The PDK used here is ASAP7 with modified .lib files: the timing, capacitance and power values were changed, while the .lef, .gds and wire RC files are unchanged. All results below are for the modified .lib, and differ from what the original PDK gives.

### src/rtl/sdrc_app_arb.sv
// -----------------------------------------------------------------------------
// sdrc_app_arb
//
// Round-robin arbiter that shares one sdrc_core application request port
// between NREQ requesters. It runs the request handshake toward the core. It
// records the owner of every accepted but unfinished transfer in two in-order
// owner FIFOs, one for reads and one for writes. The FIFO heads steer
// write-data requests and read-return beats back to the correct requester.
//
// Ports:
//   sdram_clk, sdram_rst      clock, synchronous active-high reset
//   sdr_init_done             gates all new requests while the SDRAM initialises
//   rq_req/addr/len/wr_n      per-requester request (requester i in slice i)
//   rq_ack                    one-cycle accept pulse to the granted requester
//   rq_wr_data/wr_en_n        per-requester write data / active-low byte enables
//   rq_wr_next                per-requester write-data advance strobe
//   rq_rd_valid/last_rd       per-requester read beat valid / last beat
//   rq_rd_data                read data, broadcast to all requesters
//   app_req*                  registered request toward sdrc_core
//   app_wr_next_req/last_wr   core write-beat consume / last write beat
//   app_wr_data/wr_en_n       write data and byte enables toward the core
//   app_rd_valid/last_rd/data read return from the core
//   err_orphan                sticky: a core beat arrived with no owner recorded
//
// ODEPTH must be a power of two and at least 2.
// -----------------------------------------------------------------------------
module sdrc_app_arb #(
  parameter int NREQ   = 2,
  parameter int APP_AW = 26,
  parameter int bl     = 9,
  parameter int dw     = 32,
  parameter int ODEPTH = 4
) (
  input  logic                     sdram_clk,
  input  logic                     sdram_rst,
  input  logic                     sdr_init_done,

  input  logic [NREQ-1:0]          rq_req,
  input  logic [NREQ*APP_AW-1:0]   rq_addr,
  input  logic [NREQ*bl-1:0]       rq_len,
  input  logic [NREQ-1:0]          rq_wr_n,
  output logic [NREQ-1:0]          rq_ack,
  input  logic [NREQ*dw-1:0]       rq_wr_data,
  input  logic [NREQ*(dw/8)-1:0]   rq_wr_en_n,
  output logic [NREQ-1:0]          rq_wr_next,
  output logic [NREQ-1:0]          rq_rd_valid,
  output logic [NREQ-1:0]          rq_last_rd,
  output logic [dw-1:0]            rq_rd_data,

  output logic                     app_req,
  output logic [APP_AW-1:0]        app_req_addr,
  output logic [bl-1:0]            app_req_len,
  output logic                     app_req_wr_n,
  input  logic                     app_req_ack,
  input  logic                     app_wr_next_req,
  input  logic                     app_last_wr,
  output logic [dw-1:0]            app_wr_data,
  output logic [dw/8-1:0]          app_wr_en_n,
  input  logic                     app_rd_valid,
  input  logic                     app_last_rd,
  input  logic [dw-1:0]            app_rd_data,

  output logic                     err_orphan
);

  localparam int IW = (NREQ > 1) ? $clog2(NREQ) : 1;  // requester index width
  localparam int AW = $clog2(ODEPTH);                 // FIFO address width
  localparam int PW = AW + 1;                         // pointer width (extra wrap bit)
  localparam int BW = dw / 8;
  localparam int RD = 0;                              // owner FIFO 0 tracks reads
  localparam int WR = 1;                              // owner FIFO 1 tracks writes

  typedef enum logic {IDLE, REQ} state_t;

  state_t          state_reg;
  logic [IW-1:0]   gnt_reg;
  // Index holding highest priority in the next arbitration round, i.e.
  // last_grant+1. Reset to 0 so requester 0 is served first after reset.
  logic [IW-1:0]   rr_ptr_reg;
  logic            app_req_reg;
  logic [APP_AW-1:0] app_req_addr_reg;
  logic [bl-1:0]   app_req_len_reg;
  logic            app_req_wr_n_reg;
  logic            err_orphan_reg;

  // Per-requester views of the flattened input buses.
  logic [APP_AW-1:0] addr_arr    [NREQ];
  logic [bl-1:0]     len_arr     [NREQ];
  logic [dw-1:0]     wr_data_arr [NREQ];
  logic [BW-1:0]     wr_en_n_arr [NREQ];
  logic [NREQ-1:0]   eligible;

  // Owner FIFO status, indexed by RD / WR.
  logic [1:0]          fifo_push;
  logic [1:0]          fifo_pop;
  logic [1:0]          fifo_full;
  logic [1:0]          fifo_empty;
  logic [1:0][IW-1:0]  fifo_head;

  logic            pick_valid;
  logic [IW-1:0]   pick_idx;
  logic            accept;
  logic            orphan;

  // ---------------------------------------------------------------------------
  // Per-requester slicing and eligibility. A requester is blocked only by
  // the owner FIFO matching its own direction.
  // ---------------------------------------------------------------------------
  for (genvar gi = 0; gi < NREQ; gi++) begin : g_req
    assign addr_arr[gi]    = rq_addr[gi*APP_AW +: APP_AW];
    assign len_arr[gi]     = rq_len[gi*bl +: bl];
    assign wr_data_arr[gi] = rq_wr_data[gi*dw +: dw];
    assign wr_en_n_arr[gi] = rq_wr_en_n[gi*BW +: BW];
    assign eligible[gi]    = rq_req[gi] & sdr_init_done &
                             ~(rq_wr_n[gi] ? fifo_full[RD] : fifo_full[WR]);
  end

  // ---------------------------------------------------------------------------
  // Round-robin pick: scan from rr_ptr_reg upward (mod NREQ). The loop runs
  // from the farthest offset down so the nearest eligible index wins.
  // ---------------------------------------------------------------------------
  always_comb begin
    logic [IW-1:0] cand;
    pick_valid = 1'b0;
    pick_idx   = '0;
    cand       = '0;
    for (int k = NREQ - 1; k >= 0; k--) begin
      cand = IW'((int'(rr_ptr_reg) + k) % NREQ);
      if (eligible[cand]) begin
        pick_valid = 1'b1;
        pick_idx   = cand;
      end
    end
  end

  assign accept = (state_reg == REQ) && app_req_ack;

  assign fifo_push[RD] = accept &  app_req_wr_n_reg;
  assign fifo_push[WR] = accept & ~app_req_wr_n_reg;
  assign fifo_pop[RD]  = app_rd_valid    & app_last_rd & ~fifo_empty[RD];
  assign fifo_pop[WR]  = app_wr_next_req & app_last_wr & ~fifo_empty[WR];

  // A core beat with nobody on record to receive it is dropped and flagged.
  assign orphan = (app_rd_valid & fifo_empty[RD]) | (app_wr_next_req & fifo_empty[WR]);

  // ---------------------------------------------------------------------------
  // Owner FIFOs. Pointers carry one extra wrap bit so full and empty can be
  // told apart when the low bits match. Push and pop in the same cycle both
  // take effect and leave occupancy unchanged.
  // ---------------------------------------------------------------------------
  for (genvar gi = 0; gi < 2; gi++) begin : g_fifo
    logic [IW-1:0] mem [ODEPTH];
    logic [PW-1:0] wr_ptr_reg;
    logic [PW-1:0] rd_ptr_reg;

    always_ff @(posedge sdram_clk) begin
      if (sdram_rst) begin
        wr_ptr_reg <= '0;
        rd_ptr_reg <= '0;
      end else begin
        if (fifo_push[gi]) wr_ptr_reg <= wr_ptr_reg + 1'b1;
        if (fifo_pop[gi])  rd_ptr_reg <= rd_ptr_reg + 1'b1;
      end
    end

    // Storage needs no reset; the pointers define which entries are valid.
    always_ff @(posedge sdram_clk) begin
      if (fifo_push[gi]) mem[wr_ptr_reg[AW-1:0]] <= gnt_reg;
    end

    assign fifo_empty[gi] = (wr_ptr_reg == rd_ptr_reg);
    assign fifo_full[gi]  = (wr_ptr_reg[AW] != rd_ptr_reg[AW]) &&
                            (wr_ptr_reg[AW-1:0] == rd_ptr_reg[AW-1:0]);
    assign fifo_head[gi]  = mem[rd_ptr_reg[AW-1:0]];
  end

  // ---------------------------------------------------------------------------
  // Request FSM with registered app_* outputs.
  // ---------------------------------------------------------------------------
  always_ff @(posedge sdram_clk) begin
    if (sdram_rst) begin
      state_reg        <= IDLE;
      gnt_reg          <= '0;
      rr_ptr_reg       <= '0;
      app_req_reg      <= 1'b0;
      app_req_addr_reg <= '0;
      app_req_len_reg  <= '0;
      app_req_wr_n_reg <= 1'b1;
      err_orphan_reg   <= 1'b0;
    end else begin
      if (orphan) err_orphan_reg <= 1'b1;

      case (state_reg)
        IDLE: begin
          if (pick_valid) begin
            app_req_reg      <= 1'b1;
            app_req_addr_reg <= addr_arr[pick_idx];
            app_req_len_reg  <= len_arr[pick_idx];
            app_req_wr_n_reg <= rq_wr_n[pick_idx];
            gnt_reg          <= pick_idx;
            state_reg        <= REQ;
          end
        end
        REQ: begin
          // Fields stay frozen until the core accepts, even if the requester
          // withdraws rq_req in the meantime.
          if (app_req_ack) begin
            app_req_reg <= 1'b0;
            rr_ptr_reg  <= (gnt_reg == IW'(NREQ - 1)) ? '0 : gnt_reg + 1'b1;
            state_reg   <= IDLE;
          end
        end
        default: state_reg <= IDLE;
      endcase
    end
  end

  assign app_req      = app_req_reg;
  assign app_req_addr = app_req_addr_reg;
  assign app_req_len  = app_req_len_reg;
  assign app_req_wr_n = app_req_wr_n_reg;
  assign err_orphan   = err_orphan_reg;

  // Read data is a straight wire to every requester; only valid is steered.
  assign rq_rd_data = app_rd_data;

  // ---------------------------------------------------------------------------
  // Steering toward requesters. Held quiet during reset so no requester sees
  // a stale ack or beat while ownership is being discarded.
  // ---------------------------------------------------------------------------
  always_comb begin
    rq_ack      = '0;
    rq_wr_next  = '0;
    rq_rd_valid = '0;
    rq_last_rd  = '0;
    app_wr_data = '0;
    app_wr_en_n = '1;
    if (!sdram_rst) begin
      if (accept) rq_ack[gnt_reg] = 1'b1;
      if (!fifo_empty[WR]) begin
        app_wr_data                = wr_data_arr[fifo_head[WR]];
        app_wr_en_n                = wr_en_n_arr[fifo_head[WR]];
        rq_wr_next[fifo_head[WR]]  = app_wr_next_req;
      end
      if (!fifo_empty[RD]) begin
        rq_rd_valid[fifo_head[RD]] = app_rd_valid;
        rq_last_rd[fifo_head[RD]]  = app_last_rd;
      end
    end
  end

endmodule

### config.mk
export PLATFORM = asap7
export DESIGN_NAME = sdrc_app_arb
export DESIGN_NICKNAME = d
export VERILOG_FILES = /design/src/rtl/sdrc_app_arb.sv
export SDC_FILE = /design/constraint.sdc
export NUM_CORES = 1
export LEC_CHECK = 0
export ABC_AREA = 1
export BC_NLDM_LIB_FILES = /design/modified/asap7sc7p5t_AO_RVT_FF_nldm_211120.lib /design/modified/asap7sc7p5t_INVBUF_RVT_FF_nldm_220122.lib /design/modified/asap7sc7p5t_OA_RVT_FF_nldm_211120.lib /design/modified/asap7sc7p5t_SIMPLE_RVT_FF_nldm_211120.lib /design/modified/asap7sc7p5t_SEQ_RVT_FF_nldm_220123.lib
export BUFFER_PORTS_ARGS = -buffer_cell BUFx2_ASAP7_75t_R
export CORE_ASPECT_RATIO = 1.4
export CORE_UTILIZATION = 47
export CORNER = BC
export CTS_CLUSTER_DIAMETER = 25
export CTS_CLUSTER_SIZE = 20
export DETAILED_ROUTE_END_ITERATION = 16
export PLACE_DENSITY = 0.81
export SKIP_CTS_REPAIR_TIMING = 1
export SYNTH_ARGS = -nofsm -noshare
export SYNTH_HDL_FRONTEND = slang
export SYNTH_SLANG_ARGS = --single-unit
### constraint.sdc
# times in ps, capacitances in fF
create_clock -name sdram_clk -period 175 [get_ports sdram_clk]
set_input_delay 17.5 -clock sdram_clk [delete_from_list [all_inputs] [get_ports sdram_clk]]
set_output_delay 17.5 -clock sdram_clk [all_outputs]
set_load 0.5 [all_outputs]
### asap7_excerpts/config.mk
# Excerpt of asap7/config.mk
# The design's config.mk overrides what is set with ?=.
export DONT_USE_CELLS          = *x1p*_ASAP7* *xp*_ASAP7*
export DONT_USE_CELLS          += SDF* ICG*
export IO_PLACER_H             ?= M4
export IO_PLACER_V             ?= M5
export MIN_ROUTING_LAYER       ?= M2
export MIN_CLK_ROUTING_LAYER   ?= M4
export MAX_ROUTING_LAYER       ?= M7
### asap7_excerpts/tech.lef
# Excerpt of asap7/lef/asap7_tech_1x_201209.lef
LAYER M2
  TYPE ROUTING ;
  DIRECTION HORIZONTAL ;
  WIDTH 0.018 ;
  PITCH 0.045 0.036 ;
END M2
LAYER M3
  TYPE ROUTING ;
  DIRECTION VERTICAL ;
  PITCH 0.036 ;
  WIDTH 0.018 ;
END M3
LAYER M4
  TYPE ROUTING ;
  DIRECTION HORIZONTAL ;
  PITCH 0.048 ;
  WIDTH 0.024 ;
END M4
LAYER M5
  TYPE ROUTING ;
  DIRECTION VERTICAL ;
  PITCH 0.048 ;
  WIDTH 0.024 ;
END M5
LAYER M6
  TYPE ROUTING ;
  DIRECTION HORIZONTAL ;
  PITCH 0.064 ;
  WIDTH 0.032 ;
END M6
LAYER M7
  TYPE ROUTING ;
  DIRECTION VERTICAL ;
  PITCH 0.064 ;
  WIDTH 0.032 ;
  TYPE ROUTING ;
  DIRECTION VERTICAL ;
END M7
# Excerpt of asap7/lef/asap7sc7p5t_28_R_1x_220121a.lef
SITE asap7sc7p5t
  CLASS CORE ;
  SIZE 0.054 BY 0.270 ;
END asap7sc7p5t
### asap7_excerpts/setRC.tcl
# Excerpt of asap7/setRC.tcl
# kohm/um and fF/um, for estimates until the routed wires are extracted.
set_layer_rc -layer M2 -resistance 4.62311E-02 -capacitance 1.84542E-01
set_layer_rc -layer M3 -resistance 3.63251E-02 -capacitance 1.53955E-01
set_layer_rc -layer M4 -resistance 2.03083E-02 -capacitance 1.89434E-01
set_layer_rc -layer M5 -resistance 1.93005E-02 -capacitance 1.71593E-01
set_layer_rc -layer M6 -resistance 1.18619E-02 -capacitance 1.76146E-01
set_layer_rc -layer M7 -resistance 1.25311E-02 -capacitance 1.47030E-01
set_wire_rc -signal -resistance 3.23151E-02 -capacitance 1.73323E-01
set_wire_rc -clock -resistance 5.13971E-02 -capacitance 1.44549E-01
### asap7_excerpts/modified/cells.lib
/* Modified .lib (not the original ASAP7 values) */
/* Excerpt of the modified library that the flow read. It holds, for a selection of cell families,
   the type with the most total area after synthesis (run 1). Some cells of the worst setup path
   after synthesis (run 1) are included. Delay tables are given for some arcs of that path, cut to
   the rows and columns near its slews and loads. Where several tables fit an arc's edges, the
   slowest sets its delay; tables that set no delay on this path are left out. Further tables are
   examples, with their first few index points only. Units and nominal conditions, the same in each
   file, are given once. Other cells, attributes and tables are omitted. */
/* /design/modified/asap7sc7p5t_AO_RVT_FF_nldm_211120.lib (modified) */
library (asap7sc7p5t_AO_RVT_FF_nldm_211120) {
  delay_model : table_lookup;
  capacitive_load_unit (1,ff);
  leakage_power_unit : "1pW";
  time_unit : "1ps";
  voltage_unit : "1V";
  input_threshold_pct_fall : 50;
  input_threshold_pct_rise : 50;
  nom_voltage : 0.77;
  output_threshold_pct_fall : 50;
  output_threshold_pct_rise : 50;
  slew_lower_threshold_pct_fall : 10;
  slew_lower_threshold_pct_rise : 10;
  slew_upper_threshold_pct_fall : 90;
  slew_upper_threshold_pct_rise : 90;
  lu_table_template (delay_template_7x7_x1) {
    variable_1 : input_net_transition;
    variable_2 : total_output_net_capacitance;
  }
  power_lut_template (power_template_7x7_x1) {
    variable_1 : input_transition_time;
    variable_2 : total_output_net_capacitance;
  }
  cell (AOI21x1_ASAP7_75t_R) {
    area : 0.11664;
    leakage_power () {
      value : 81.6005;
    }
    pin (Y) {
      direction : output;
      function : "(!A1 * !B) + (!A2 * !B)";
      timing () {
        related_pin : "A1";
        timing_sense : negative_unate;
        timing_type : combinational;
        cell_rise (delay_template_7x7_x1) {
          index_1 ("5, 10, 20");
          index_2 ("0.36, 0.72");
          values ( \
            "3.75993, 4.41275", \
            "4.35226, 5.078", \
            "5.16267, 5.99832" \
          );
        }
      }
      internal_power () {
        related_pin : "B";
        when : "(!A1 * !A2)";
        rise_power (power_template_7x7_x1) {
          index_1 ("5, 10");
          index_2 ("0.36, 0.72, 1.44");
          values ( \
            "0.315056, 0.319695, 0.324515", \
            "0.309754, 0.312327, 0.316867" \
          );
        }
      }
    }
    pin (A1) {
      direction : input;
      capacitance : 1.1654;
      rise_capacitance : 1.14988;
      fall_capacitance : 1.1654;
    }
    pin (A2) {
      direction : input;
      capacitance : 1.02438;
      rise_capacitance : 1.02351;
      fall_capacitance : 1.02438;
    }
    pin (B) {
      direction : input;
      capacitance : 1.16712;
      rise_capacitance : 1.16712;
      fall_capacitance : 1.16478;
    }
  }
}
/* /design/modified/asap7sc7p5t_INVBUF_RVT_FF_nldm_220122.lib (modified) */
library (asap7sc7p5t_INVBUF_RVT_FF_nldm_211120) {
  lu_table_template (delay_template_7x7_x1) {
    variable_1 : input_net_transition;
    variable_2 : total_output_net_capacitance;
  }
  cell (BUFx6f_ASAP7_75t_R) {
    area : 0.1458;
    leakage_power () {
      value : 333.99;
    }
    pin (Y) {
      direction : output;
      function : "A";
      timing () {
        related_pin : "A";
        timing_sense : positive_unate;
        timing_type : combinational;
        cell_rise (delay_template_7x7_x1) {
          index_1 ("5, 10, 20");
          index_2 ("2.88, 5.76");
          values ( \
            "9.05548, 10.4314", \
            "10.3317, 11.7007", \
            "12.3852, 13.7701" \
          );
        }
      }
    }
    pin (A) {
      direction : input;
      capacitance : 0.959875;
      rise_capacitance : 0.959875;
      fall_capacitance : 0.957326;
    }
  }
  cell (INVx1_ASAP7_75t_R) {
    area : 0.04374;
    leakage_power () {
      value : 31.9639;
    }
    pin (Y) {
      direction : output;
      function : "!A";
      timing () {
        related_pin : "A";
        timing_sense : negative_unate;
        timing_type : combinational;
        cell_fall (delay_template_7x7_x1) {
          index_1 ("5, 10");
          index_2 ("1.44, 2.88");
          values ( \
            "3.95485, 6.0322", \
            "4.92076, 7.04921" \
          );
        }
      }
    }
    pin (A) {
      direction : input;
      capacitance : 0.519624;
      rise_capacitance : 0.519595;
      fall_capacitance : 0.519624;
    }
  }
}
/* /design/modified/asap7sc7p5t_OA_RVT_FF_nldm_211120.lib (modified) */
library (asap7sc7p5t_OA_RVT_FF_nldm_211120) {
  lu_table_template (delay_template_7x7_x1) {
    variable_1 : input_net_transition;
    variable_2 : total_output_net_capacitance;
  }
  power_lut_template (power_template_7x7_x1) {
    variable_1 : input_transition_time;
    variable_2 : total_output_net_capacitance;
  }
  cell (OA21x2_ASAP7_75t_R) {
    area : 0.10206;
    leakage_power () {
      value : 204.82;
    }
    pin (Y) {
      direction : output;
      function : "(A1 * B) + (A2 * B)";
      timing () {
        related_pin : "B";
        timing_sense : positive_unate;
        timing_type : combinational;
        when : "(A1 * !A2)";
        cell_rise (delay_template_7x7_x1) {
          index_1 ("5, 10, 20");
          index_2 ("1.44, 2.88, 5.76");
          values ( \
            "16.0584, 18.5838, 22.9187", \
            "16.9673, 19.4911, 23.8263", \
            "18.7423, 21.2625, 25.6012" \
          );
        }
      }
      internal_power () {
        related_pin : "B";
        when : "(!A1 * A2)";
        rise_power (power_template_7x7_x1) {
          index_1 ("5, 10");
          index_2 ("1.44, 2.88");
          values ( \
            "0.28743, 0.300732", \
            "0.27962, 0.292039" \
          );
        }
      }
    }
    pin (A1) {
      direction : input;
      capacitance : 0.401932;
      rise_capacitance : 0.396578;
      fall_capacitance : 0.401932;
    }
    pin (A2) {
      direction : input;
      capacitance : 0.421519;
      rise_capacitance : 0.421519;
      fall_capacitance : 0.421474;
    }
    pin (B) {
      direction : input;
      capacitance : 0.413609;
      rise_capacitance : 0.413609;
      fall_capacitance : 0.409014;
    }
  }
}
/* /design/modified/asap7sc7p5t_SIMPLE_RVT_FF_nldm_211120.lib (modified) */
library (asap7sc7p5t_SIMPLE_RVT_FF_nldm_250407) {
  lu_table_template (delay_template_7x7) {
    variable_1 : input_net_transition;
    variable_2 : total_output_net_capacitance;
  }
  cell (AND2x4_ASAP7_75t_R) {
    area : 0.1458;
    pin (Y) {
      direction : output;
      function : "(A * B)";
      timing () {
        related_pin : "A";
        timing_sense : positive_unate;
        timing_type : combinational;
        cell_rise (delay_template_7x7) {
          index_1 ("10, 20");
          index_2 ("2.88, 5.76, 11.52");
          values ( \
            "12.8637, 14.9879, 18.6553", \
            "14.3101, 16.4467, 20.1406" \
          );
        }
      }
    }
    pin (A) {
      direction : input;
      capacitance : 0.981612;
      rise_capacitance : 0.981612;
      fall_capacitance : 0.961942;
    }
    pin (B) {
      direction : input;
      capacitance : 0.945951;
      rise_capacitance : 0.944272;
      fall_capacitance : 0.945951;
    }
  }
  cell (AND3x1_ASAP7_75t_R) {
    area : 0.08748;
    cell_leakage_power : 92.8545;
    leakage_power () {
      value : 92.8545;
    }
    pin (Y) {
      direction : output;
      function : "(A * B * C)";
    }
    pin (A) {
      direction : input;
      capacitance : 0.56839;
      rise_capacitance : 0.567607;
      fall_capacitance : 0.56839;
    }
    pin (B) {
      direction : input;
      capacitance : 0.532829;
      rise_capacitance : 0.532829;
      fall_capacitance : 0.52311;
    }
    pin (C) {
      direction : input;
      capacitance : 0.561513;
      rise_capacitance : 0.561513;
      fall_capacitance : 0.551126;
    }
  }
  cell (NAND2x1_ASAP7_75t_R) {
    area : 0.08748;
    cell_leakage_power : 94.1994;
    leakage_power () {
      value : 94.1994;
    }
    pin (Y) {
      direction : output;
      function : "(!A) + (!B)";
    }
    pin (A) {
      direction : input;
      capacitance : 0.830815;
      rise_capacitance : 0.830815;
      fall_capacitance : 0.804889;
    }
    pin (B) {
      direction : input;
      capacitance : 0.832023;
      rise_capacitance : 0.830784;
      fall_capacitance : 0.832023;
    }
  }
  cell (NAND3x2_ASAP7_75t_R) {
    area : 0.2916;
    pin (Y) {
      direction : output;
      function : "(!A) + (!B) + (!C)";
      timing () {
        related_pin : "A";
        timing_sense : negative_unate;
        timing_type : combinational;
        cell_rise (delay_template_7x7) {
          index_1 ("5, 10");
          index_2 ("2.88, 5.76");
          values ( \
            "6.99103, 9.99406", \
            "8.12585, 11.1428" \
          );
        }
      }
    }
    pin (A) {
      direction : input;
      capacitance : 2.22615;
      rise_capacitance : 2.21834;
      fall_capacitance : 2.22615;
    }
    pin (B) {
      direction : input;
      capacitance : 2.17212;
      rise_capacitance : 2.17212;
      fall_capacitance : 2.103;
    }
    pin (C) {
      direction : input;
      capacitance : 2.01532;
      rise_capacitance : 2.01532;
      fall_capacitance : 1.94042;
    }
  }
  cell (NOR2x1_ASAP7_75t_R) {
    area : 0.08748;
    cell_leakage_power : 68.8093;
    leakage_power () {
      value : 68.8093;
    }
    pin (Y) {
      direction : output;
      function : "(!A * !B)";
      timing () {
        related_pin : "A";
        timing_sense : negative_unate;
        timing_type : combinational;
        cell_rise (delay_template_7x7) {
          index_1 ("5, 10, 20");
          index_2 ("0.72, 1.44");
          values ( \
            "5.4229, 6.93272", \
            "6.39697, 7.95498", \
            "7.65188, 9.50947" \
          );
        }
      }
    }
    pin (A) {
      direction : input;
      capacitance : 0.947813;
      rise_capacitance : 0.915893;
      fall_capacitance : 0.947813;
    }
    pin (B) {
      direction : input;
      capacitance : 0.960645;
      rise_capacitance : 0.960645;
      fall_capacitance : 0.95894;
    }
  }
  cell (OR2x2_ASAP7_75t_R) {
    area : 0.08748;
    cell_leakage_power : 155.927;
    leakage_power () {
      value : 155.927;
    }
    pin (Y) {
      direction : output;
      function : "(A) + (B)";
      timing () {
        related_pin : "A";
        timing_sense : positive_unate;
        timing_type : combinational;
        cell_rise (delay_template_7x7) {
          index_1 ("5, 10");
          index_2 ("1.44, 2.88, 5.76");
          values ( \
            "10.8556, 12.6456, 15.8012", \
            "12.0417, 13.8271, 16.9886" \
          );
        }
      }
    }
    pin (A) {
      direction : input;
      capacitance : 0.459295;
      rise_capacitance : 0.449209;
      fall_capacitance : 0.459295;
    }
    pin (B) {
      direction : input;
      capacitance : 0.457634;
      rise_capacitance : 0.457634;
      fall_capacitance : 0.457177;
    }
  }
  cell (XOR2x2_ASAP7_75t_R) {
    area : 0.16038;
    cell_leakage_power : 200.304;
    leakage_power () {
      value : 200.304;
    }
    pin (Y) {
      direction : output;
      function : "(A * !B) + (!A * B)";
      timing () {
        related_pin : "A";
        timing_sense : non_unate;
        timing_type : combinational;
        cell_rise (delay_template_7x7) {
          index_1 ("20, 40");
          index_2 ("1.44, 2.88");
          values ( \
            "20.1149, 22.0372", \
            "22.9137, 24.8207" \
          );
        }
      }
    }
    pin (A) {
      direction : input;
      capacitance : 0.766786;
      rise_capacitance : 0.707414;
      fall_capacitance : 0.766786;
    }
    pin (B) {
      direction : input;
      capacitance : 0.83294;
      rise_capacitance : 0.83294;
      fall_capacitance : 0.827904;
    }
  }
}
/* /design/modified/asap7sc7p5t_SEQ_RVT_FF_nldm_220123.lib (modified) */
library (asap7sc7p5t_SEQ_RVT_FF_nldm_220123) {
  lu_table_template (delay_template_7x7) {
    variable_1 : input_net_transition;
    variable_2 : total_output_net_capacitance;
  }
  power_lut_template (passive_power_template_7x1) {
    variable_1 : input_transition_time;
  }
  cell (DFFHQNx1_ASAP7_75t_R) {
    area : 0.2916;
    leakage_power () {
      value : 197.414;
    }
    pin (QN) {
      direction : output;
      function : "IQN";
      timing () {
        related_pin : "CLK";
        timing_sense : non_unate;
        timing_type : rising_edge;
        cell_rise (delay_template_7x7) {
          index_1 ("5, 10");
          index_2 ("0.72, 1.44, 2.88, 5.76");
          values ( \
            "38.4806, 42.2783, 48.4875, 58.8804", \
            "40.2737, 44.026, 50.2423, 60.6586" \
          );
        }
      }
    }
    pin (CLK) {
      direction : input;
      capacitance : 0.365407;
      rise_capacitance : 0.362214;
      fall_capacitance : 0.365407;
      internal_power () {
        when : "(!D * !QN)";
        fall_power (passive_power_template_7x1) {
          index_1 ("5, 10, 20");
          values ( \
            "0.868626, 0.861615, 0.855374" \
          );
        }
      }
    }
    pin (D) {
      direction : input;
      capacitance : 0.434945;
      rise_capacitance : 0.434945;
      fall_capacitance : 0.433479;
    }
    ff (IQN,IQNN) {
      clocked_on : "CLK";
      next_state : "!D";
    }
  }
}
Results with the modified .lib:
# [After elaboration in Yosys (flattened, before gate mapping)]
# Memories as Yosys holds them, arrays and structs flattened. A register that Yosys moved wholly into a read port is not among the register bits.
# Index checks and enable logic that the tools add are counted.
[word_totals] n_memories=2 ff_bits=53 input_bits=186 ram_bits=8 output_inout_bits=114 word_cells=129
[classes] mux=57 n_lt_le_gt_ge=11 n_reduce_logical=9 eq_ne=8 addsub=6 bitwise=24
[memory_table] memory="g_fifo[0].mem" depth=4 word_bits=1 rd=1 rd_clocked_by_memory_dff=1 write_ports=1 line="152" text="logic [IW-1:0] mem [ODEPTH];"
[memory_table] memory="g_fifo[1].mem" depth=4 word_bits=1 rd=1 rd_clocked_by_memory_dff=1 write_ports=1 line="152"
[ops] op="$mux 32" n=5
[ops] op="$mux 26" n=3
[ops] op="$mux 9" n=3
[ops] op="$mux 1" n=24
[ops] op="$mux 2" n=12
[ops] op="$mux 4" n=5
[ops] op="$add 3x1->3 const B" n=4
[ops] op="$and 1x1->1" n=12
[ops] op="$lt 1x2->1 const B" n=6
[ops] op="$and 2x2->2" n=3
[ops] op="$eq 3x3->1" n=2
[ops] op="$logic_and 1x1->1" n=6
[ops] op="$not 1->1" n=6
[ops] op="$reduce_and 2->1" n=3
[ops] op="$eq 2x2->1" n=2
[ops] op="$ge 2x2->1 const B" n=2
[ops] op="$ne 2x2->1 const B" n=2
[ops] op="$not 1->2" n=2
[ops] op="$pmux 1 s2" n=2
[ops] op="$demux 1 s1" n=3
[ops] op="$ge 1x1->1 const B" n=3
[ops] op="$add 1x1->1 const B" n=2
[ops] op="$ne 1x1->1" n=2
[ops] op="$or 1x1->1" n=1

# [Depth between registers and ports, before layout]
# Gate-level depths: netlist (run 1).
[depth] ltp_word=13 depth_mapped=10 mapped_depth_nobuf=9

# [Least setup slack after synthesis (run 1)]
# No wires, ideal clock.
[synth_path] path_kind="register to output" startpoint="register g_fifo[1].rd_ptr_reg[2]" endpoint="output port app_wr_data[10]" required_ps=157.5 path_buffers=2 path_slack_ps=11.7 path_stages_with_launch=9 arrival_ps=145.8 cell_sequence="DFFHQNx1 -> XOR2x2 -> INVx1 -> NAND3x2 -> AND2x4 -> BUFx6f -> OA21x2 -> OA21x2 -> BUFx6f"
[synth_via] elab_chain_len=3
[synth_rtl] element="start, declared" line="154" text="logic [PW-1:0] rd_ptr_reg;"
[synth_rtl] element="start signal, assigned" line="162" text="if (fifo_pop[gi]) rd_ptr_reg <= rd_ptr_reg + 1'b1;"
[synth_rtl] element="$eq 3x3->1" line="171" text="assign fifo_empty[gi] = (wr_ptr_reg == rd_ptr_reg);"
[synth_rtl] element="$mux 32" line="240" text="if (!fifo_empty[WR]) begin"
[synth_rtl] element="$mux 32" line="238" text="if (!sdram_rst) begin"
[synth_rtl] element="end, declared" line="57" text="output logic [dw-1:0] app_wr_data,"
# No other way between the ends.

# [Final worst setup path (run 1)]
[layout_path] startpoint="register g_fifo[1].rd_ptr_reg[2]" endpoint="output port app_wr_data[11]"
# Same word-level chain as after synthesis.

# [Cells and area after synthesis (run 1), for the excerpt's cell types]
[synth_cell_usage] cell="DFFHQNx1" n=65 total_area_um2=18.954
[synth_cell_usage] cell="AOI21x1" n=81 total_area_um2=9.448
[synth_cell_usage] cell="OA21x2" n=71 total_area_um2=7.246
[synth_cell_usage] cell="BUFx6f" n=36 total_area_um2=5.249
[synth_cell_usage] cell="NAND2x1" n=57 total_area_um2=4.986
[synth_cell_usage] cell="INVx1" n=65 total_area_um2=2.843
[synth_cell_usage] cell="NOR2x1" n=19 total_area_um2=1.662
[synth_cell_usage] cell="AND3x1" n=18 total_area_um2=1.575
[synth_cell_usage] cell="XOR2x2" n=5 total_area_um2=0.802
[synth_cell_usage] cell="NAND3x2" n=1 total_area_um2=0.292
[synth_cell_usage] cell="OR2x2" n=3 total_area_um2=0.262
[synth_cell_usage] cell="AND2x4" n=1 total_area_um2=0.146
[synth_cell_usage] cell="other types (23)" n=152 total_area_um2=15.280
[synth_cell_usage] cell="all cells" n=574 total_area_um2=68.745

# [Worst setup path after synthesis (run 1), arc by arc]
# No wires, ideal clock.
[synth_launch] path_kind="register to output" launch_clk_at_ps=0.0
[synth_arcs] cell="DFFHQNx1" pins="CLK to QN" edge_in_out="rise to rise" input_slew_ps=0.0 fanout=3 output_load_fF=2.46 cell_delay_ps=44.9
[synth_arcs] cell="XOR2x2" pins="A to Y" edge_in_out="rise to rise" input_slew_ps=26.7 fanout=3 output_load_fF=2.68 cell_delay_ps=22.7
[synth_arcs] cell="INVx1" pins="A to Y" edge_in_out="rise to fall" input_slew_ps=9.3 fanout=1 output_load_fF=2.23 cell_delay_ps=6.0
[synth_arcs] cell="NAND3x2" pins="A to Y" edge_in_out="fall to rise" input_slew_ps=8.1 fanout=3 output_load_fF=2.88 cell_delay_ps=7.7
[synth_arcs] cell="AND2x4" pins="A to Y" edge_in_out="rise to rise" input_slew_ps=15.0 fanout=8 output_load_fF=4.95 cell_delay_ps=15.1
[synth_arcs] cell="BUFx6f" pins="A to Y" edge_in_out="rise to rise" input_slew_ps=9.7 fanout=10 output_load_fF=4.55 cell_delay_ps=11.1
[synth_arcs] cell="OA21x2" pins="B to Y" edge_in_out="rise to rise" input_slew_ps=6.4 fanout=1 output_load_fF=0.41 cell_delay_ps=14.5
[synth_arcs] cell="OA21x2" pins="B to Y" edge_in_out="rise to rise" input_slew_ps=5.7 fanout=1 output_load_fF=0.96 cell_delay_ps=15.3
[synth_arcs] cell="BUFx6f" pins="A to Y" edge_in_out="rise to rise" input_slew_ps=7.3 fanout=1 output_load_fF=0.50 cell_delay_ps=8.5
[synth_path_end] arrival_ps=145.8 required_ps=157.5 path_slack_ps=11.7

Results with the modified .lib:
==> results of run 1 <==
[worst max-delay path, stage by stage, from the launching register on]
cell and delay, ps:
DFFHQNx1 46, XOR2x2 22, INVx2 4, NAND3x2 14
AND2x6 19, OA21x2 15, OA21x2 15, BUFx3 9
[metrics by stage]
stage / area, sq um / utilization (%) / power, mW
finish: 94.3 / 66.1 / 1.76
global route: 94.3 / 66.1 / 1.80
CTS: 81.8 / 57.4 / 1.66
detailed placement: 80.3 / 56.4 / 1.32
global placement: 80.3 / 56.4 / 1.31
floorplan: 68.7 / - / 1.19
[power by group through the flow]
stage / Sequential [mW] / Combinational, mW / Clock [mW]
floorplan: 0.794 / 0.400 / 0
global placement: 0.795 / 0.518 / 0
detailed placement: 0.796 / 0.525 / 0
CTS: 0.776 / 0.527 / 0.353
global route: 0.779 / 0.656 / 0.369
finish: 0.777 / 0.629 / 0.354
[synthesized netlist by cell type]
cell type and count:
AOI21x1 81, OA21x2 71, DFFHQNx1 65, INVx1 65, NAND2x1 57, BUFx2 53, OAI21x1 37, BUFx6f 36
AO21x1 20, NOR2x1 19, AND3x1 18, BUFx3 11, XOR2x2 5, AO31x2 4, OR2x2 3, XNOR2x1 3
AND2x2 2, AND4x1 2, INVx2 2, INVx3 2, NAND2x2 2, OR4x1 2, XNOR2x2 2, AND2x4 1
AOI211x1 1, AOI22x1 1, BUFx12f 1, BUFx4 1, BUFx4f 1, BUFx5 1, NAND3x1 1, NAND3x2 1
NOR3x1 1, OAI22x1 1, OR3x1 1
[area by class of cell]
| type | count | area share (%) |
|---|---|---|
| clock inverter | 5 | 0.387 |
| inverter | 69 | 3.37 |
| tap | 104 | 3.22 |
| sequential | 65 | 20.1 |
| multi-input combinational | 340 | 39.0 |
| timing repair buffer | 405 | 32.8 |
| clock buffer | 11 | 1.13 |
[worst paths after layout]
path,startpoint,end
worst max-delay path,g_fifo[1].rd_ptr_reg[2],app_wr_data[11]
worst min-delay path,rq_wr_n[0],app_req_wr_n
worst max register to register,g_fifo[0].rd_ptr_reg[1],app_req_addr[21]
worst min register to register,app_req_addr[10],app_req_addr[10]
[kinds of logic (layout without fill, tap and decap cells)]
logic type                Yosys count  count (layout)  synth area share [%]
DFF                                65              65                  27.6
AOI/OAI and AO/OA                 216             216                  35.1
xor gates and xnor gates           10              10                  2.40
and+or+nand+nor                   110             114                  14.8
buffers and inverters             173             490                  20.0
[per-layer routing]
layer  track usage [%]  routed length (um)
M4                4.94                 280
M5                3.88                 113
M7                   0                   0
M3                17.4                 943
M2                19.0                 575
M6                1.60                  25
==> run_results.csv, run 1 <==
group,metric,value,unit
layout,final-seq-area,19.0,sq um
sta,finalSetupViolCount,38,
outcome,status,"finished with violations",
synth,synth_cells,574,
floorplanning,rows,52,
global_routing,grt_pass1_vias,5281,
power,pwr-share-comb,35.7,%
synth,yosysWarnings,1,
hold_path,whs_path_depth,5,
job,drv_cap,0,
layout,largest_reg_flops,26,
floorplanning,core_area,143,sq um
power,vdd_drop_max,5.90,mV
clock_network,insertion_delay,35,ps
route,routed_wl,1940,um
worst_setup_path,cp_max_fo,7,
power,power.internal,1.29,mW
place,dp_hpwl,1300,um
floorplanning,dieWidth,12.2,um
synth,synth_area_leaders,"DFFHQNx1, AOI21x1, OA21x2",
route,vias,6244,
sta,slew_headroom,73.0,%
layout,n_antenna_cell,0,
global_routing,grt_usage,9.37,%
synth,synth_top_area_share,27.6,%
route,wire_per_inst,1.94,um
clock_network,htree_levels,3,
global_routing,grt_pass1_wl,2450,um
clock_network,cts.sinks,65,
worst_setup_path,critPathKind,"flip-flop to output port",
synth,yosysTopAreaCell,"DFFHQNx1",
global_routing,grt_max_degree,51,
sta,fin_ws,-23.0,ps
floorplanning,die_area,199,sq um
route,final_antenna_net_count,0,
route,drc,0,
synth,ys_types,35,
synth,ys_seq_elements,65,
place,dp_cells,829,
route,first_iter_violations,83,
sta,max_freq,5050,MHz
power,power_frac_seq,44.1,%
place,portBuffers,235,
route,avgViaCountPerCell,6.25,
clock_network,cts_buffers,9,
clock_network,cts_buffer_depth,2,
sta,min_period_over_period,113,%
worst_setup_path,cp-end-kind,"output port",
clock_network,root_buffer,"BUFx4",
power,p_leak,82.1,nW
layout,areaGrowthSynthToFinish,37.1,%
power,cellPowerDensity,18700,nW/um^2
place,globalplace.congestion,0.563,
sta,hold_violations,0,
layout,layout-drive-gt1-share,58.7,%
worst_setup_path,ff2ff_path_depth,9,
layout,instances_no_fill,999,
floorplanning,initial_core_util,48.2,%
layout,final_cell_mix,"BUFx2, AOI21x1, OA21x2, DFFHQNx1",
route,dr.pass1.iters,4,
power,swShare,26.4,%
power,pwr-share-clk,20.1,%
clock_network,clk_pin_slew_worst_paths,11,ps
worst_setup_path,arrival,180,ps
worst_setup_path,critPathLaunchType,"flip-flop",
synth,synthesis.nets,760,
sta,worst_pin_slew,86.3,ps
sta,fin_skew,2.80,ps
sta,timing.hold.ws,0.0901,ps
floorplanning,io_pins,300,
sta,rsz0062_at_grt,"yes",
floorplanning,die_h,16.3,um
sta,tns,-727,ps
power,power.switching,0.464,mW
place,dp_slack,3.94,ps
worst_setup_path,worstPathRequired,158,ps
hold_path,hold_path_class,"primary input to flip-flop",
synth,synth.cell_area,68.7,sq um
layout,nFillCells,628,
global_routing,grt-ovfl-total,0,
outcome,violations,"negative setup slack",
clock_network,cts_tree,"done",
worst_setup_path,r2r_slack,6,ps
layout,layout_commonest_cell,"BUFx2",
sta,maxSlewViolCount,0,
layout,nNetsFinal,1076,
layout,multi_input_area,36.7,sq um
synth,avgSynthCellArea,0.120,sq um
sta,period_needed,198,ps
synth,seq_area_frac_synth,27.6,%
No activity file was read; power rests on OpenSTA's default activity.
==> run 2: changes to the inputs <==
--- a/config.mk
+++ b/config.mk
@@ -9,12 +9,13 @@
 export BC_NLDM_LIB_FILES = /design/modified/asap7sc7p5t_AO_RVT_FF_nldm_211120.lib /design/modified/asap7sc7p5t_INVBUF_RVT_FF_nldm_220122.lib /design/modified/asap7sc7p5t_OA_RVT_FF_nldm_211120.lib /design/modified/asap7sc7p5t_SIMPLE_RVT_FF_nldm_211120.lib /design/modified/asap7sc7p5t_SEQ_RVT_FF_nldm_220123.lib
 export BUFFER_PORTS_ARGS = -buffer_cell BUFx2_ASAP7_75t_R
 export CORE_ASPECT_RATIO = 1.4
+export CORE_MARGIN = 1.5
 export CORE_UTILIZATION = 47
 export CORNER = BC
 export CTS_CLUSTER_DIAMETER = 25
 export CTS_CLUSTER_SIZE = 20
 export DETAILED_ROUTE_END_ITERATION = 16
-export PLACE_DENSITY = 0.81
+export PLACE_DENSITY = 0.84
 export SKIP_CTS_REPAIR_TIMING = 1
 export SYNTH_ARGS = -nofsm -noshare
 export SYNTH_HDL_FRONTEND = slang
Results with the modified .lib:
==> run 2 against run 1 <==
- clock power rose by 2%
- die area up 15%
- critical path depth did not move
- utilization barely moved
- non-clock buffer count is 3 higher
- largest power group unchanged
- combinational power is 2% higher
- sequential share of layout area is 0.11 points lower
- critical path type unchanged
- sequential cell count stayed put
- the run still ends with negative setup slack unresolved
- clock-buffer cell count rose by 1
- maximum frequency increased by 1.8%
==> run_results.csv, run 2 (same netlist as run 1, synthesis figures left out) <==
group,metric,value,unit
outcome,status,"finished with violations",
outcome,violations,"negative setup slack",
worst_setup_path,reg2reg_to,"app_req_addr[25]",
sta,worst_pin_slew,59.3,ps
layout,final_cell_mix,"BUFx2, AOI21x1, OA21x2, DFFHQNx1, INVx1",
job,drv_cap,0,
sta,slew_headroom,81.5,%
route,final_antenna_net_count,0,
place,dp_cells,831,
worst_setup_path,reg2reg_from,"g_fifo[0].rd_ptr_reg[1]",
layout,nFillCells,598,
global_routing,grt_max_degree,40,
floorplanning,io_pins,300,
place,dp_slack,7.51,ps
clock_network,clk_pin_slew_worst_paths,11,ps
sta,fin_ws,-19.4,ps
sta,finalSetupViolCount,39,
floorplanning,die_h,17.3,um
global_routing,grt_usage,8.32,%
worst_setup_path,path_common_cell,"OA21x2",
sta,min_period_over_period,111,%
clock_network,htree_levels,3,
place,portBuffers,235,
worst_setup_path,timing.critical_path.cells,"XOR2x2 -> INVx2 -> NAND3x1 -> AND2x4 -> OA21x2 -> OA21x2 -> BUFx2",
global_routing,grt_pass1_wl,2500,um
clock_network,root_buffer,"BUFx4",
route,wire_per_inst,2.06,um
sta,hold_violations,0,
hold_path,hold_end,"g_fifo[1].rd_ptr_reg[0]",
clock_network,cts_buffer_depth,2,
layout,instances_no_fill,1004,
layout,largest_reg_flops,26,
worst_setup_path,path_delay_family,"flip-flops",
place,dp_hpwl,1340,um
hold_path,hold_path_class,"primary input to flip-flop",
hold_path,whs_path_depth,4,
global_routing,grt_pass1_vias,5042,
sta,max_freq,5140,MHz
route,avgViaCountPerCell,6.32,
layout,n_antenna_cell,0,
worst_setup_path,critical_path.slowest_cell,"DFFHQNx1",
clock_network,cts_buffers,9,
route,vias,6341,
floorplanning,die_area,229,sq um
worst_setup_path,cp_max_fo,5,
power,p_leak,82.3,nW
sta,fin_skew,2.13,ps
layout,nNetsFinal,1082,
sta,timing.hold.ws,4.45,ps
global_routing,grt-ovfl-total,0,
worst_setup_path,critPathLaunchType,"flip-flop",
route,routed_wl,2070,um
route,drc,0,
floorplanning,core_area,143,sq um
sta,rsz0062_at_grt,"yes",
place,globalplace.congestion,0.556,
worst_setup_path,cpPeakStageDelay,44,ps
floorplanning,initial_core_util,48.0,%
worst_setup_path,r2r_slack,1,ps
route,dr.pass1.iters,4,
floorplanning,rows,52,
clock_network,insertion_delay,34,ps
sta,maxSlewViolCount,0,
worst_setup_path,ff2ff_path_depth,9,
worst_setup_path,path_buf_inv,2,
worst_setup_path,critPathKind,"flip-flop to output port",
layout,areaGrowthSynthToFinish,37.9,%
sta,period_needed,194,ps
clock_network,cts_tree,"done",
worst_setup_path,arrival,177,ps
hold_path,hold_start,"app_last_wr",
power,cellPowerDensity,18700,nW/um^2
route,first_iter_violations,59,
power,vdd_drop_max,10.3,mV
worst_setup_path,worstPathRequired,158,ps
floorplanning,dieWidth,13.2,um
clock_network,cts.sinks,65,
layout,layout-drive-gt1-share,58.7,%
layout,layout_commonest_cell,"BUFx2",
worst_setup_path,cp-end-kind,"output port",
[run 2: changes by cell type in the layout (fill, tap and decap cells not counted), sizes merged]
cell / delta
AND2: +2
NAND3: +1
BUF: +4
INV: -2
[run 2: worst max path at each step]
stage,start,endpoint,cells past startpoint
6_report,g_fifo[1].rd_ptr_reg[2],app_wr_data[0],7
5_1_grt,g_fifo[1].rd_ptr_reg[2],app_wr_data[4],7
4_1_cts,g_fifo[1].wr_ptr_reg[2],app_wr_data[28],7
3_5_place_dp,g_fifo[0].rd_ptr_reg[1],app_req_addr[1],8
3_3_place_gp,g_fifo[1].wr_ptr_reg[2],app_wr_data[19],7
2_1_floorplan,g_fifo[1].rd_ptr_reg[2],app_wr_data[10],8
[run 2: per-stage QoR]
stage / total power, mW / instance area [sq um] / utilization, % / TNS (ps)
detailed placement: 1.31 / 80.5 / 56.2 / 0
floorplan: 1.19 / 68.7 / - / 0
global placement: 1.31 / 80.5 / 56.2 / 0
finish: 1.78 / 94.8 / 66.2 / -622
CTS: 1.66 / 81.9 / 57.2 / -1027
global route: 1.82 / 94.8 / 66.2 / -891
[run 2: worst register-to-register path, stage by stage, from the launching register on]
cell      delay, ps
DFFHQNx1         51
XNOR2x2          23
BUFx3            11
AO31x2            8
AOI21x1          10
INVx2             7
AOI21x1          13
BUFx6f           18
OAI21x1          17
AOI21x1           8
[run 2: cell type report]
class / count / area [sq um] / area share [%]
multi-input cells: 343 / 37.1 / 39.1
repair buffers: 408 / 31.2 / 32.9
clock buffers: 12 / 1.22 / 1.29
flip-flops and latches: 65 / 19.0 / 20.0
inverters: 69 / 3.16 / 3.34
clock inverters: 3 / 0.190 / 0.200
well taps: 104 / 3.03 / 3.20
[run 2: layer usage]
metal / up-vias / routed length (um) / global-route usage [%]
M7: - / 0 / 0
M1: 2451 / - / -
M2: 3207 / 636 / 16.3
M5: 36 / 125 / 3.52
M3: 498 / 970 / 14.0
M6: 0 / 14 / 0.815
M4: 149 / 323 / 7.21
[run 2: power by group]
| group | internal, mW | switching [mW] |
|---|---|---|
| Combinational | 0.356 | 0.283 |
| Clock | 0.206 | 0.155 |
| Sequential | 0.758 | 0.0193 |
==> run 3: changes to the inputs <==
--- a/config.mk
+++ b/config.mk
@@ -10,12 +10,12 @@
 export BUFFER_PORTS_ARGS = -buffer_cell BUFx2_ASAP7_75t_R
 export CORE_ASPECT_RATIO = 1.4
 export CORE_MARGIN = 1.5
-export CORE_UTILIZATION = 47
+export CORE_UTILIZATION = 40
 export CORNER = BC
 export CTS_CLUSTER_DIAMETER = 25
 export CTS_CLUSTER_SIZE = 20
 export DETAILED_ROUTE_END_ITERATION = 16
-export PLACE_DENSITY = 0.84
+export PLACE_DENSITY = 0.74
 export SKIP_CTS_REPAIR_TIMING = 1
 export SYNTH_ARGS = -nofsm -noshare
 export SYNTH_HDL_FRONTEND = slang
Results with the modified .lib:
==> run 3 against run 2 <==
- the run still ends with negative setup slack unresolved
- routed wire length down 3.4%
- sequential share of layout area down 0.18 points
- non-clock buffer count up 9
- global-route usage down 1.0 points
- clock power up 20%
- critical path depth unchanged
- utilization down 9.7 points
- first-iteration DRC count up 46%
- via count down 1.5%
- combinational power up 2%
==> run_results.csv, run 3 (same netlist as run 1, synthesis figures left out) <==
group,metric,value,unit
global_routing,grt_usage,7.28,%
worst_setup_path,cp-end-kind,"output port",
layout,nNetsFinal,1087,
sta,period_needed,190,ps
floorplanning,dieWidth,14.1,um
clock_network,insertion_delay,34,ps
layout,nFillCells,765,
sta,max_freq,5260,MHz
sta,finalSetupViolCount,38,
global_routing,grt_pass1_vias,4961,
floorplanning,die_area,261,sq um
route,wl_m4,343,um
layout,final_cell_mix,"BUFx2, AOI21x1, OA21x2, DFFHQNx1, BUFx3",
route,wl_m3,896,um
worst_setup_path,critPathKind,"flip-flop to output port",
worst_setup_path,path_common_cell,"OA21x2",
power,cellPowerDensity,19400,nW/um^2
power,finalPower,1.86,mW
layout,n_antenna_cell,0,
route,wire_per_inst,1.96,um
floorplanning,rows,57,
floorplanning,io_pins,300,
worst_setup_path,cp_max_fo,16,
clock_network,root_buffer,"BUFx4",
sta,min_period_over_period,109,%
place,portBuffers,235,
power,vdd_drop_max,7.43,mV
sta,slew_headroom,67.0,%
route,vias,6249,
route,final_antenna_net_count,0,
route,wl_m2,630,um
layout,layout_commonest_cell,"BUFx2",
clock_network,cts_buffers,9,
route,routed_wl,2000,um
job,drv_cap,0,
worst_setup_path,arrival,173,ps
sta,hold_violations,0,
sta,fin_skew,1.59,ps
sta,worst_pin_slew,106,ps
place,dp_hpwl,1350,um
global_routing,grt_pass1_wl,2460,um
layout,stdcell_area,95.6,sq um
route,first_iter_violations,86,
worst_setup_path,critical_path.slowest_cell,"DFFHQNx1",
worst_setup_path,critPathLaunchType,"flip-flop",
layout,multi_input_area,36.5,sq um
clock_network,cts_buffer_depth,2,
outcome,status,"finished with violations",
floorplanning,initial_core_util,40.5,%
outcome,violations,"negative setup slack",
global_routing,grt_max_degree,51,
clock_network,clk_pin_slew_worst_paths,11,ps
layout,areaGrowthSynthToFinish,39.1,%
hold_path,hold_path_class,"primary input to flip-flop",
global_routing,grt-ovfl-total,0,
clock_network,htree_levels,3,
worst_setup_path,path_buf_inv,2,
sta,rsz0062_at_grt,"yes",
clock_network,cts.sinks,65,
place,globalplace.congestion,0.544,
power,p_leak,83.7,nW
floorplanning,die_h,18.5,um
route,avgViaCountPerCell,6.13,
place,place_area,81.2,sq um
sta,fin_ws,-15.0,ps
sta,tns,-481,ps
floorplanning,core_area,170,sq um
route,drc,0,
place,dp_slack,10.2,ps
worst_setup_path,cpPeakStageDelay,44,ps
layout,largest_reg_flops,26,
worst_setup_path,path_delay_family,"flip-flops",
clock_network,cts_tree,"done",
worst_setup_path,worstPathRequired,158,ps
sta,maxSlewViolCount,0,
layout,layout-drive-gt1-share,58.9,%
worst_setup_path,timing.critical_path.cells,"XOR2x2 -> INVx2 -> NAND3x2 -> AND2x4 -> OA21x2 -> OA21x2 -> BUFx3",
route,dr.pass1.iters,4,
layout,final-seq-area,19.0,sq um
[run 3: worst reg2reg max path, delay by kind of cell (launching register included)]
family / cells / stage delay [ps]
buffers and inverters: 3 / 46
DFF: 1 / 44
AOI/OAI and AO/OA: 4 / 39
xor gates and xnor gates: 1 / 21
and+or+nand+nor: 2 / 15
[run 3: final timing paths]
path | slack (ps) | endpoint | cells after the start | startpoint
setup reg to reg | 2 | app_req_addr[13] | 10 | g_fifo[0].rd_ptr_reg[1]
hold / removal | 0.3 | app_req_wr_n | 5 | rq_wr_n[1]
hold reg to reg | 40 | gnt_reg | 2 | state_reg
setup / recovery | -15 | app_wr_data[31] | 7 | g_fifo[1].rd_ptr_reg[2]
[run 3: report_power, final]
part	internal [mW]	total, mW	switching, mW
Clock	0.265	0.433	0.167
Sequential	0.758	0.776	0.0186
Combinational	0.368	0.649	0.281
Total	1.39	1.86	0.467
[run 3: stage by stage]
step | cells | utilization [%] | hold slack, ps
floorplan | 574 | - | 14.7
global placement | 844 | 47.9 | 24.7
detailed placement | 844 | 47.9 | 24.8
CTS | 860 | 48.9 | -14.0
global route | 1020 | 56.4 | 0.627
finish | 1020 | 56.4 | 0.260
[run 3: cell type report]
type,count,share of cell area [%]
Clock buffer,12,1.54
Clock inverter,4,0.274
Inverter,69,3.28
Multi-Input combinational cell,339,38.2
Sequential cell,65,19.8
Tap cell,114,3.48
Timing Repair Buffer,417,33.4
[run 3: per-layer routing]
metal / share of wire [%] / up-vias / global-route usage [%]
M1: - / 2456 / -
M2: 32 / 3149 / 14.3
M3: 45 / 478 / 12.2
M4: 17 / 134 / 6.33
M5: 5.9 / 32 / 3.10
M6: 0.60 / 0 / 0.652
M7: 0 / - / 0
